<file path="config.mk">
export PLATFORM = ihp-sg13g2
export DESIGN_NAME = uart_rx
export DESIGN_NICKNAME = d
export VERILOG_FILES = /design/src/rtl/uart_rx_pkg.sv /design/src/rtl/uart_rx_sync_bit.sv /design/src/rtl/uart_rx.sv
export SDC_FILE = /design/constraint.sdc
export NUM_CORES = 1
export LEC_CHECK = 0
export ABC_CLOCK_PERIOD_IN_PS = 2410
export BUFFER_PORTS_ARGS = -buffer_cell sg13g2_buf_2
export CORE_MARGIN = 35
export CORE_UTILIZATION = 60
export DETAILED_ROUTE_END_ITERATION = 8
export GPL_ROUTABILITY_DRIVEN = 1
export GPL_TIMING_DRIVEN = 0
export PLACE_DENSITY = 0.88
export SLEW_MARGIN = 30
export SYNTH_ARGS = -nofsm -noshare
export SYNTH_HDL_FRONTEND = slang
export SYNTH_SLANG_ARGS = --single-unit
export TNS_END_PERCENT = 20
</file>
<file path="constraint.sdc">
create_clock -name i_clk -period 2.41 [get_ports i_clk]
set_input_delay 0.482 -clock i_clk [delete_from_list [all_inputs] [get_ports i_clk]]
set_output_delay 0.482 -clock i_clk [all_outputs]
set_load 0.02 [all_outputs]
</file>
<file path="src/rtl/uart_rx_pkg.sv">
// Frame-format helpers shared by the UART receiver and its transmit partner,
// so both sides derive bit counts from the same definitions.
package uart_rx_pkg;

  localparam int unsigned STATE_W = 3;

  // Error flags accumulated while a frame is in flight
  typedef struct packed {
    logic parity_err;
    logic frame_err;
  } rx_err_t;

  function automatic int unsigned stop_count(input int unsigned two_stop);
    return (two_stop != 0) ? 2 : 1;
  endfunction

  function automatic int unsigned frame_bits(input int unsigned data_width,
                                             input int unsigned parity,
                                             input int unsigned two_stop);
    return 1 + data_width + ((parity != 0) ? 1 : 0) + stop_count(two_stop);
  endfunction

  // Counter width able to index 0..n-1, never narrower than one bit
  function automatic int unsigned cnt_width(input int unsigned n);
    return (n > 2) ? $clog2(n) : 1;
  endfunction

endpackage

</file>
<file path="src/rtl/uart_rx_sync_bit.sv">
// Two-flop synchronizer for a single asynchronous input, reset to RESET_VAL.
module uart_rx_sync_bit #(
  parameter logic RESET_VAL = 1'b1
) (
  input  logic i_clk,
  input  logic i_reset,
  input  logic i_d,
  output logic o_q
);

  logic meta;

  always_ff @(posedge i_clk or posedge i_reset) begin
    if (i_reset) begin
      meta <= RESET_VAL;
      o_q  <= RESET_VAL;
    end else begin
      meta <= i_d;
      o_q  <= meta;
    end
  end

endmodule

</file>
<file path="src/rtl/uart_rx.sv">
// UART receiver: oversampled start detection, LSB-first data, optional parity,
// one or two stop bits; presents one word with error flags per frame.
module uart_rx
  import uart_rx_pkg::*;
#(
  parameter int unsigned DATA_WIDTH    = 8,
  parameter int unsigned PARITY        = 1,
  parameter int unsigned PARITY_ODD    = 0,
  parameter int unsigned TWO_STOP_BITS = 1,
  parameter int unsigned PERIOD        = 16
) (
  input  logic                  i_clk,
  input  logic                  i_reset,
  input  logic                  i_rx,
  output logic [DATA_WIDTH-1:0] ov_data,
  output logic                  o_valid,
  output logic                  o_parity_err,
  output logic                  o_frame_err,
  output logic                  o_busy
);

  localparam int unsigned DLY_W     = $clog2(PERIOD);
  localparam int unsigned CNT_W     = cnt_width(DATA_WIDTH);
  localparam int unsigned STOP_BITS = stop_count(TWO_STOP_BITS);

  localparam logic [DLY_W-1:0] HALF_LOAD = DLY_W'(PERIOD / 2 - 1);
  localparam logic [DLY_W-1:0] FULL_LOAD = DLY_W'(PERIOD - 1);
  localparam logic [CNT_W-1:0] LAST_DATA = CNT_W'(DATA_WIDTH - 1);
  localparam logic [CNT_W-1:0] LAST_STOP = CNT_W'(STOP_BITS - 1);

  localparam logic [STATE_W-1:0] ST_IDLE   = 3'd0;
  localparam logic [STATE_W-1:0] ST_START  = 3'd1;
  localparam logic [STATE_W-1:0] ST_DATA   = 3'd2;
  localparam logic [STATE_W-1:0] ST_PARITY = 3'd3;
  localparam logic [STATE_W-1:0] ST_STOP   = 3'd4;

  logic [STATE_W-1:0]    state_q, state_n;
  logic [DLY_W-1:0]      delay_q, delay_n;
  logic [CNT_W-1:0]      bit_q, bit_n;
  logic [DATA_WIDTH-1:0] shift_q, shift_n;
  rx_err_t               err_q, err_n;
  logic [DATA_WIDTH-1:0] data_n;
  logic                  valid_n, perr_n, ferr_n, busy_n;
  logic                  s_c, s_prev_q;
  logic                  start_edge_c, tick_c, exp_par_c;

  uart_rx_sync_bit #(.RESET_VAL(1'b1)) u_sync (
    .i_clk   (i_clk),
    .i_reset (i_reset),
    .i_d     (i_rx),
    .o_q     (s_c)
  );

  assign start_edge_c = !s_c && s_prev_q;
  assign tick_c       = (delay_q == '0);
  assign exp_par_c    = (PARITY_ODD != 0) ? ~^shift_q : ^shift_q;

  // Next-state, counters, shift register and output staging
  always_comb begin
    state_n = state_q;
    delay_n = delay_q;
    bit_n   = bit_q;
    shift_n = shift_q;
    err_n   = err_q;
    data_n  = ov_data;
    valid_n = 1'b0;
    perr_n  = o_parity_err;
    ferr_n  = o_frame_err;

    if (state_q != ST_IDLE && !tick_c) delay_n = delay_q - DLY_W'(1);

    case (state_q)
      ST_IDLE: begin
        if (start_edge_c) begin
          delay_n = HALF_LOAD;
          err_n   = '0;
          state_n = ST_START;
        end
      end
      ST_START: begin
        if (tick_c) begin
          if (s_c) begin
            state_n = ST_IDLE;
          end else begin
            delay_n = FULL_LOAD;
            bit_n   = '0;
            state_n = ST_DATA;
          end
        end
      end
      ST_DATA: begin
        if (tick_c) begin
          shift_n                 = shift_q >> 1;
          shift_n[DATA_WIDTH-1]   = s_c;
          delay_n                 = FULL_LOAD;
          if (bit_q == LAST_DATA) begin
            bit_n   = '0;
            state_n = (PARITY != 0) ? ST_PARITY : ST_STOP;
          end else begin
            bit_n = bit_q + CNT_W'(1);
          end
        end
      end
      ST_PARITY: begin
        if (tick_c) begin
          err_n.parity_err = (s_c != exp_par_c);
          delay_n          = FULL_LOAD;
          bit_n            = '0;
          state_n          = ST_STOP;
        end
      end
      ST_STOP: begin
        if (tick_c) begin
          err_n.frame_err = err_q.frame_err | ~s_c;
          // Leave at mid-stop so a back-to-back start edge is still caught
          if (bit_q == LAST_STOP) begin
            state_n = ST_IDLE;
            valid_n = 1'b1;
            data_n  = shift_q;
            perr_n  = (PARITY != 0) && err_q.parity_err;
            ferr_n  = err_n.frame_err;
          end else begin
            delay_n = FULL_LOAD;
            bit_n   = bit_q + CNT_W'(1);
          end
        end
      end
      default: state_n = ST_IDLE;
    endcase

    busy_n = (state_n != ST_IDLE);
  end

  // State and output registers
  always_ff @(posedge i_clk or posedge i_reset) begin
    if (i_reset) begin
      state_q      <= ST_IDLE;
      s_prev_q     <= 1'b1;
      delay_q      <= '0;
      bit_q        <= '0;
      shift_q      <= '0;
      err_q        <= '0;
      ov_data      <= '0;
      o_valid      <= 1'b0;
      o_parity_err <= 1'b0;
      o_frame_err  <= 1'b0;
      o_busy       <= 1'b0;
    end else begin
      state_q      <= state_n;
      s_prev_q     <= s_c;
      delay_q      <= delay_n;
      bit_q        <= bit_n;
      shift_q      <= shift_n;
      err_q        <= err_n;
      ov_data      <= data_n;
      o_valid      <= valid_n;
      o_parity_err <= perr_n;
      o_frame_err  <= ferr_n;
      o_busy       <= busy_n;
    end
  end

endmodule

</file>
# Word-level counts from Yosys, hierarchy flattened
# Cells that the tools add are included.
# totals
ff_bits,35
wordCells,83
input_bits,3
# classes
n_reduce_logical,18
bitwise_logic,2
n_mux,33
n_addsub,2
eq_ne,14
# ops
op,n
3-bit two-way mux,14
4-bit two-way mux,7
4-bit case mux with 4 select lines,1
3-bit case mux with 5 select lines,1
2-bit inequality test (second input constant),7
3-bit case mux with 4 select lines,1
3-bit AND reduction,3
8-bit XOR reduction,1
7-bit AND reduction,1
3-bit by 1-bit == test with 1-bit output (second input constant),2
3-bit by 2-bit == test with 1-bit output (second input constant),2
3-bit == test (second input constant),2
3-bit nonzero test,2
1-bit two-way mux,5
4-bit logical NOT,1
2-bit two-way mux,2
1-bit case mux with 2 select lines,2
2-bit nonzero test,2
4-bit nonzero test,1
4-bit by 1-bit subtractor with 4-bit output (second input constant),1
3-bit by 1-bit adder with 3-bit output (second input constant),1
3-bit logical NOT,1
1-bit logical AND,2
1-bit logical NOT,2
other kinds (5),5

# Depth between registers and ports, before layout
# Gate-level depths: netlist of run 1.
# depth
depth_word,7
depth_mapped,7

# Hierarchy
# From an unflattened synthesis of run 1, not the netlist that was laid out.
# unflattened
hier_cells,146
area_unflattened_um2,2926.6
# modules_own_cells
mod,cells_per_inst,area_per_inst_um2,instances,seq_area_each_um2
uart_rx,141,2806.9,1,1616.6
uart_rx_sync_bit,5,119.8,1,98.0

# Worst setup path before layout of run 1
# Ideal clock, no wire load.
# synth_timing
kind,reg2reg
startpoint,register delay_q[2]
endpoint,register shift_q[0]
arrival_ns,1.031
stages_incl_launch_ff,5
t_required_ns,2.288
period_less_slack_ns,1.153
n_path_buf,1
setup_ns,0.122
slack_ns,1.257
path_cell_list,dfrbpq_1 or4_1 buf_4 nor4_2 mux2_1
# synth_via
elab_chain_len,2
# synth_lines
item,line_no,text
from (decl),uart_rx.sv:38,"logic [DLY_W-1:0] delay_q, delay_n;"
from (signal assigned),uart_rx.sv:151,delay_q <= delay_n;
4-bit logical NOT,uart_rx.sv:55,assign tick_c = (delay_q == '0);
2-bit AND reduction (no source line),n/a,
to (signal assigned),uart_rx.sv:153,shift_q <= shift_n;
to (decl),uart_rx.sv:40,"logic [DATA_WIDTH-1:0] shift_q, shift_n;"
# No other way between the ends.
# A chain may end at the register's enable or synchronous reset.

# Worst setup path in the final report of run 1
# layout_timing
startpoint,register delay_q[2]
endpoint,register ov_data[4]
# layout_via
elab_chain_len,2
# layout_lines
item,line_no,text
4-bit logical NOT,uart_rx.sv:55,
3-bit AND reduction (no source line),n/a,
to (signal assigned),uart_rx.sv:155,ov_data <= data_n;
to (decl),uart_rx.sv:15,"output logic [DATA_WIDTH-1:0] ov_data,"
# No other way between the ends.

==> results.md, run 1 <==
- Layout area overhead: 10.88%
- Sum Neg Setup Slack: 0 ps
- Reg2Reg Setup Slack: 810 ps
- Tot GR Track Use: 0.03261
- CTS Buf Count: 9
- Peak Freq: 625.1 MHz
- Hold Crit Depth: 0
- Max transition margin: 0.8683
- I/O pin count: 15
- Critical R2R Capture: ov_data[4]$_DFFE_PP0P_
- WP data arrival: between 1500 and 2000 ps
- CP top delay family: simple AND/OR/NAND/NOR gates
- Initial Util: 0.6429
- Initial antenna violation count: 0
- Worst path bufs/invs: 4
- Initial drt markers: 45
- Crit share post-route: 0.6638
- First-pass GRT wire length: 7149 um
- Run status: complete, no violations
- #FFs+latches synth: 35
- Worst skew pair latency: 240 ps
- DRC Markers: 0
- Cell row count: 17
- IO buf count: 14
- Final hold violations: 0
- CTS clk-pin slew, worst paths: 60 ps
- Largest net degree at the start of global routing: 9
- CP Capture Type: flip-flop
- Vias in the first global route: 1131
- Share of cells above drive strength 1: 0.1618
- Setup Buffers After CTS: 0
- Crit path from: delay_q[2]$_DFF_PP0_
- Min-delay src: u_sync.meta$_DFF_PP1_
- Longest Clk Path Bufs: 2
- Max-slew violations: 0
- Share of the yosys chip area belonging to registers: 0.6046
- Crit-path max FO: 8
- Placer Congestion: 0.4760
- Vias/cell: 6.462
- CTS H-tree lvls: 3
- DRT Wirelength: 4562 um
- Syn nets: 138
- FF-to-FF Start: delay_q[2]$_DFF_PP0_
- CTS Root Cell: buf_2
- Max Clock Skew: 13.25 ps
- Peak supply drop: 0.004278 V
- RSZ-0062 raised after global routing: no
- Core box area: between 0.004 and 0.005 mm2
- Via Count: 1118
- Worst Hold End: u_sync.o_q$_DFF_PP1_
- Worst min path class: reg2reg
- Worst setup SP type: flip-flop
- CTS tree: done
- Power Density: about 470 mW/mm2
- CP max stage delay: between 200 and 250 ps
- ANT nets after route: 0
- Post-DP HPWL: 3374 um
- Tap Cells: 0
- Yosys Warn Count: 1
- Total grt overflow: 0
- N_diodes: 0
- Fin nets: between 150 and 200
- CTS Hold Buffers Added: 0
- Storage element area: 0.001715 mm2
- Pleak: 96.70 nW
- Fill count: between 150 and 200
- R2R cell count: 8
- Cells after synthesis: 135
- Wire length per cell: roughly 26 um
- CTS sink cnt: 35
- Min Hold Slack: 201.2 ps
- Min cycle time layout: 1600 ps
- Worst-margin pin slew: 330.2 ps
- Die height: 138.8 um
- Slowest stage cell, crit path: dfrbpq_1
- Max-fanout violation count: 0
- Netlist cell types: 25
- WP data required: between 2000 and 3000 ps
- Post-cts gate resize count: 0
- Multi-input logic area: between 0.001 and 0.0015 mm2
- Final setup violation count: 0
- Die Width: around 140 um
- CP Cell Sequence: or4_1, buf_4, buf_1, nor3_1, nand2_2, buf_4, buf_1, mux2_1
- Drt first pass iters: 4
- Die ar.: 0.01925 mm2
- Cell Area, Synth: 0.002836 mm2
- Mean post-synth cell area: 21.01 um2
- Crit path kind: reg2reg
- Maxcap violations: 0
## placed cells by master, fill, tap and decap left out, drive strengths merged
master / synthesis / routed
buf: 4 / 37
dfrbpq: 35 / 35
mux2: 16 / 16
inv: 7 / 12
o21ai: 12 / 12
a21oi: 9 / 9
nor2: 7 / 7
nand2: 7 / 7
nand2b: 6 / 6
xnor2: 6 / 6
nand4: 5 / 5
nor3: 3 / 3
xor2: 3 / 3
or3: 3 / 3
and2: 2 / 2
nor4: 2 / 2
nand3: 2 / 2
or4: 1 / 1
nor2b: 1 / 1
or2: 1 / 1
a21o: 1 / 1
a22oi: 1 / 1
nand3b: 1 / 1
## worst max path at each step
| stage | slack [ps] | cells after the start | endpoint |
|---|---|---|---|
| final | 810 | 8 | ov_data[4]$_DFFE_PP0P_ |
| after floorplan | 1110 | 1 | bit_q[0]$_DFFE_PP0P_ |
| after detailed placement | 850 | 8 | ov_data[6]$_DFFE_PP0P_ |
| after global placement | 870 | 2 | ov_data[3]$_DFFE_PP0P_ |
| after global routing | 690 | 8 | ov_data[7]$_DFFE_PP0P_ |
| after CTS | 800 | 8 | ov_data[4]$_DFFE_PP0P_ |
## worst reg2reg max path: stages, from the launching register on
cell and delay, ps:
dfrbpq_1 220, or4_1 220, buf_4 80, buf_1 150
nor3_1 210, nand2_2 120, buf_4 110, buf_1 190
mux2_1 190
## stage by stage
stage / instance area, um2 / power (mW) / worst slack, ps / cells / util
global placement: 2963 / 1.233 / 868.5 / 149 / 0.6717
finish: 3144 / 1.465 / 810.3 / 173 / 0.7129
floorplan: 2836 / 1.188 / 1113 / 135 / -
CTS: 3144 / 1.466 / 803.7 / 173 / 0.7129
global route: 3144 / 1.525 / 694.6 / 173 / 0.7129
detailed placement: 3035 / 1.263 / 854.5 / 159 / 0.6882
## cell usage after synthesis, drive strengths merged
| library cell | instances | share of area |
|---|---|---|
| or2 | 1 | 0.0032 |
| a21o | 1 | 0.0045 |
| nand2b | 6 | 0.019 |
| nand2 | 7 | 0.019 |
| or3 | 3 | 0.013 |
| nor2 | 7 | 0.018 |
| mux2 | 16 | 0.10 |
| inv | 7 | 0.013 |
| xnor2 | 6 | 0.031 |
| nor4 | 2 | 0.015 |
| nand3b | 1 | 0.0045 |
| nor2b | 1 | 0.0032 |
| nor3 | 3 | 0.0096 |
| buf | 4 | 0.015 |
| xor2 | 3 | 0.015 |
| o21ai | 12 | 0.038 |
| and2 | 2 | 0.0064 |
| dfrbpq | 35 | 0.60 |
| a22oi | 1 | 0.0038 |
| or4 | 1 | 0.0051 |
| nand4 | 5 | 0.019 |
| a21oi | 9 | 0.029 |
| nand3 | 2 | 0.0064 |
## flip-flops by register name, indices dropped and copies added (netlist names)
register	cells
o_frame_err	1
bit_q	3
o_valid	1
ov_data	8
u_sync.meta	1
s_prev_q	1
o_busy	1
o_parity_err	1
delay_q	4
shift_q	8
state_q	3
u_sync.o_q	1
err_q	2
## area by class of cell
class,count,area share
Timing Repair Buffer,24,0.06347
Buffer,4,0.01385
Inverter,7,0.01212
Clock inverter,5,0.008655
Sequential cell,35,0.5453
Multi-Input combinational cell,89,0.3306
Clock buffer,9,0.02597
## layer usage
metal | global-route usage | wire [um] | vias to the layer above
Metal1 | - | - | 570
Metal2 | 0.07878 | 2445 | 529
Metal3 | 0.05411 | 2059 | 19
Metal4 | 0 | 57 | 0
Metal5 | 0 | 0 | -
## logic make-up after synthesis
family | after synthesis | synth area share
simple gates | 41 | 0.1427
flops | 35 | 0.6046
mux | 16 | 0.1024
xor+xnor | 9 | 0.04607
buf+inv | 11 | 0.02879
compound gates | 23 | 0.07548
## power breakdown
| group | internal (mW) | total, mW | switching (mW) |
|---|---|---|---|
| Sequential | 0.913 | 0.973 | 0.0597 |
| Clock | 0.0797 | 0.211 | 0.132 |
| Combinational | 0.127 | 0.281 | 0.154 |
Power figures use the tool's default switching activity.
==> run 2, diff against run 1 <==
- ABC_CLOCK_PERIOD_IN_PS: 2410 -> 1300
- CORE_UTILIZATION: 60 -> 52
- PLACE_DENSITY: 0.88 -> 0.81
- clock period: 2.41 -> 1.3 ns (I/O delays scaled with it)
==> results.md, run 2 (synthesized netlist as in run 1, its figures left out) <==
- Run status: complete, no violations
- Worst-margin pin slew: ~330 ps
- Total grt overflow: 0
- Worst setup SP type: flip-flop
- NetSw: 0.6668 mW
- Wire length per cell: 27.03 um
- Worst min path class: in2reg
- Slowest stage cell, crit path: or4_1
- N_diodes: 0
- Seq pwr share: 0.630
- Commonest non-fill, non-tap cells in the layout: dfrbpq_1 (32), mux2_1 (16), buf_2 (16)
- RSZ-0062 raised after global routing: no
- Share of cells above drive strength 1: 0.2197
- Die ar.: approximately 0.021 mm2
- Min Hold Slack: 145.9 ps
- Pleak: 130.0 nW
- Largest net degree at the start of global routing: 9
- Fill count: about 240
- Storage element area: 0.001720 mm2
- Final hold violations: 0
- Layout area overhead: 14.14%
- CTS tree: done
- Placement Setup Slack: -246.7 ps
- Max Clock Skew: 4.357 ps
- CP top delay family: simple AND/OR/NAND/NOR gates
- Initial drt markers: 35
- Initial Util: 0.5675
- CTS Hold Buffers Added: 0
- Tap Cells: 0
- CP Capture Type: flip-flop
- Min cycle time layout: 1250 ps
- IO buf count: 14
- CTS clk-pin slew, worst paths: 40 ps
- Top flop regs: ov_data x8, shift_q x8, delay_q x4
- Die height: 143.9 um
- Core box area: 0.004997 mm2
- Die Width: 143.9 um
- Logic gate share of total power: 0.193
- Clock power share: 0.177
- Tot GR Track Use: 0.03307
- CP Cell Sequence: or4_1, buf_4, buf_4, nor3_2, nand2_2, buf_4, buf_4, nor3_1, a21oi_1
- Final setup violation count: 0
- Power Density: around 900 mW/mm2
- Max-fanout violation count: 0
- CTS Root Cell: buf_4
- Multi-input logic area: 0.001060 mm2
- Overall Power: 2.893 mW
- Setup Buffers After CTS: 0
- CTS Buf Count: 9
- Max transition margin: 0.8666
- CP max stage delay: 210 ps
- Crit path kind: reg2reg
- Cell row count: 18
- Initial antenna violation count: 0
- Final Non-Filler Cells: 173
- Most common cell after layout, fill and taps aside: dfrbpq_1
- Peak supply drop: 0.01130 V
- Sw Ratio: 0.2305
- Longest Clk Path Bufs: 2
- Dpl cell area: 0.003035 mm2
- Worst path bufs/invs: 4
- DRC Markers: 0
- Vias in the first global route: 1129
- I/O pin count: 15
- First-pass GRT wire length: between 7000 and 8000 um
- ANT nets after route: 0
- Placer Congestion: 0.4766
- Worst skew pair latency: 220 ps
- WP data required: 1400 ps
- Maxcap violations: 0
- Fin nets: between 150 and 200
- Finished Core Util: 0.6478
- Post-DP HPWL: ~3500 um
- Peak Freq: 800.2 MHz
- Max-slew violations: 0
- CTS sink cnt: 35
- Sum Neg Setup Slack: 0 ps
- Via Count: 1053
- Crit-path max FO: 8
- DRT Wirelength: roughly 4700 um
- Dpl cells: between 150 and 200
- Cell area after layout: around 0.0032 mm2
- Crit path top cell by count: buf_4
- Internal: 2.226 mW
- CTS H-tree lvls: 3
- WP data arrival: 1350 ps
- Final WS setup: 50.36 ps
- Drt first pass iters: 4
- Crit share post-route: 0.9613
- Vias/cell: between 6 and 7
-- run 2: cell types whose count changed in the layout (fill, tap and decap cells not counted), moves of 3 or more --
cell | previous run | this run
buf_2 | 23 | 16
buf_4 | 2 | 13
dfrbpq_2 | 0 | 3
buf_1 | 12 | 8
dfrbpq_1 | 35 | 32
-- run 2: timing repair --
item                                    4_1_cts  5_1_grt
endpoints found under the setup margin       16       13
pin swaps                                     1        0
gates resized for setup                       6        6
hold endpoints to repair                      0        0
-- run 2: path summary, 6_finish.rpt --
path	to	from	slack (ps)	depth (start not counted)
worst max-delay path	o_frame_err$_DFFE_PP0P_	delay_q[2]$_DFF_PP0_	50	9
worst min-delay path	u_sync.meta$_DFF_PP1_	i_rx	150	2
worst max register to register	o_frame_err$_DFFE_PP0P_	delay_q[2]$_DFF_PP0_	50	9
worst min register to register	u_sync.o_q$_DFF_PP1_	u_sync.meta$_DFF_PP1_	200	0
max in group asynchronous	o_busy$_DFF_PP0_	i_reset	600	4
min in group asynchronous	o_parity_err$_DFFE_PP0P_	i_reset	540	4
-- run 2: worst reg2reg max path, stage delays in order (launching register included) --
cell and delay (ps):
dfrbpq_2 200, or4_1 210, buf_4 80, buf_4 90, nor3_2 100, nand2_2 90, buf_4 100, buf_4 100
nor3_1 90, a21oi_1 50
-- run 2: power groups by stage --
stage | sequential (mW) | combinational, mW | clock [mW]
floorplan | 1.81 | 0.397 | 0
global placement | 1.82 | 0.472 | 0
detailed placement | 1.83 | 0.524 | 0
CTS | 1.81 | 0.540 | 0.524
finish | 1.82 | 0.559 | 0.512
global route | 1.83 | 0.619 | 0.571
-- run 2: cell type report --
| cell class | count | area share |
|---|---|---|
| Sequential cell | 35 | 0.5314 |
| Multi-Input combinational cell | 89 | 0.3274 |
| Timing Repair Buffer | 24 | 0.06726 |
| Clock buffer | 9 | 0.04036 |
| Buffer | 4 | 0.01345 |
| Inverter | 7 | 0.01177 |
| Clock inverter | 5 | 0.008408 |
-- run 2: layer usage --
metal   track usage  vias to the layer above  routed length (um)
Metal1            -                      570                   -
Metal2      0.08458                      473                2693
Metal3      0.05123                       10                1945
Metal4            0                        0                  37
Metal5            0                        -                   0
==> run 3, diff against run 2 <==
- BUFFER_PORTS_ARGS: -buffer_cell sg13g2_buf_2 -> not set
- CORE_UTILIZATION: 52 -> 54
- DONT_BUFFER_PORTS: not set -> 1
- PLACE_DENSITY: 0.81 -> 0.8
==> results.md, run 3 (synthesized netlist as in run 1, its figures left out) <==
- Finished Core Util: 0.6396
- Routed Metal2 length: 2329 um
- CTS H-tree lvls: 3
- N_diodes: 0
- Cell row count: 18
- Peak supply drop: 0.006404 V
- ANT nets after route: 0
- Max-fanout violation count: 0
- Overall Power: roughly 2.9 mW
- CTS Buf Count: 9
- Vias in the first global route: 1082
- Final hold violations: 0
- Max-slew violations: 0
- Tap Cells: 0
- CTS Hold Buffers Added: 0
- Share of cells above drive strength 1: 0.1500
- Final setup violation count: 0
- Longest Clk Path Bufs: 2
- CTS clk-pin slew, worst paths: 40 ps
- I/O pin count: 15
- Die height: 142.5 um
- Maxcap violations: 0
- Storage element area: 0.001720 mm2
- DRT Wirelength: 4409 um
- Post-DP HPWL: 3323 um
- CTS tree: done
- Worst min path class: in2reg
- Drt first pass iters: 4
- Tot GR Track Use: 0.03106
- Via Count: 1042
- CTS Root Cell: buf_4
- WP data required: roughly 1400 ps
- Worst setup SP type: flip-flop
- DRC Markers: 0
- R2R cell count: 6
- IO buf count: 0
- Metal3 Routed Length: 1980 um
- Initial drt markers: 36
- First-pass GRT wire length: approximately 6900 um
- Peak Freq: 817.1 MHz
- Hold Crit Depth: 1
- Die ar.: approximately 0.020 mm2
- Wire length per cell: approximately 28 um
- Crit share post-route: 0.9414
- Die Width: 142.5 um
- Multi-input logic area: between 0.001 and 0.0015 mm2
- Pleak: 131.0 nW
- Worst-margin pin slew: 326.9 ps
- Placer Congestion: ~0.48
- Core box area: 0.004899 mm2
- Run status: complete, no violations
- CTS sink cnt: 35
- RSZ-0062 raised after global routing: no
- DR WL Metal4: 100 um
- Crit-path max FO: 8
- Initial Util: 0.5789
- Top flop regs: ov_data x8, shift_q x8, delay_q x4
- Layout area overhead: 10.49%
- Largest net degree at the start of global routing: 9
- Most common cell after layout, fill and taps aside: dfrbpq_1
- Max Clock Skew: 3.674 ps
- Fin nets: 160
- Max transition margin: 0.8696
- Initial antenna violation count: 0
- CP Capture Type: flip-flop
- Min cycle time layout: approximately 1200 ps
- Total grt overflow: 0
- Fill count: 219
- Vias/cell: 6.513
- Power Density: 912.1 mW/mm2
- WP data arrival: 1320 ps
- Crit path kind: reg2reg
- Worst skew pair latency: 210 ps
- Commonest non-fill, non-tap cells in the layout: dfrbpq_1 (32), mux2_1 (16), buf_4 (13)
run 3: path summary, 6_finish.rpt:
path	startpoint	endpoint	slack, ps
max	delay_q[2]$_DFF_PP0_	shift_q[0]$_DFFE_PP0P_	80
max in group asynchronous	i_reset	ov_data[6]$_DFFE_PP0P_	450
min in group asynchronous	i_reset	shift_q[3]$_DFFE_PP0P_	320
max reg2reg	delay_q[2]$_DFF_PP0_	shift_q[0]$_DFFE_PP0P_	80
min	i_rx	u_sync.meta$_DFF_PP1_	90
min reg2reg	u_sync.meta$_DFF_PP1_	u_sync.o_q$_DFF_PP1_	200
run 3: power by group:
group	switching (mW)	internal, mW
Clock	0.246	0.265
Sequential	0.124	1.71
Combinational	0.271	0.241
run 3: worst max-delay path, cell delays in order, from the launching register on:
cell and delay, ps:
dfrbpq_2 210, or4_1 210, buf_4 90, buf_4 100, nor4_2 150, buf_4 180
mux2_1 170
run 3: metal layers:
metal / vias to the layer above / track usage / share of wire
Metal3: 18 / 0.05064 / 0.45
Metal2: 476 / 0.07488 / 0.53
Metal5: - / 0 / 0
Metal4: 0 / 0.001341 / 0.023
Metal1: 548 / - / -
run 3: stage by stage:
step / hold WS, ps / instances / setup TNS (ps) / setup slack, ps / area, um2
after floorplan: 183.6 / 135 / 0 / 146.7 / 2836
after global placement: 187.6 / 135 / 0 / 17.20 / 2836
after detailed placement: 190.2 / 145 / -2534 / -280.0 / 2908
after CTS: 84.52 / 160 / 0 / 9.267 / 3097
after global routing: 78.05 / 160 / 0 / 9.170 / 3133
final: 93.11 / 160 / 0 / 76.18 / 3133
run 3: layout make-up:
cell class,count,share of cell area
Clock inverter,5,0.008686
Multi-Input combinational cell,89,0.3387
Inverter,7,0.01216
Sequential cell,35,0.5489
Clock buffer,9,0.04169
Timing Repair Buffer,11,0.03590
Buffer,4,0.01390
run 3: what timing repair did:
action                                 CTS  global route
endpoints found under the hold margin    0             0
gates resized for setup                  6             8
setup endpoints to repair               16            16
setup buffers                            1             0
pin swaps                                0             1
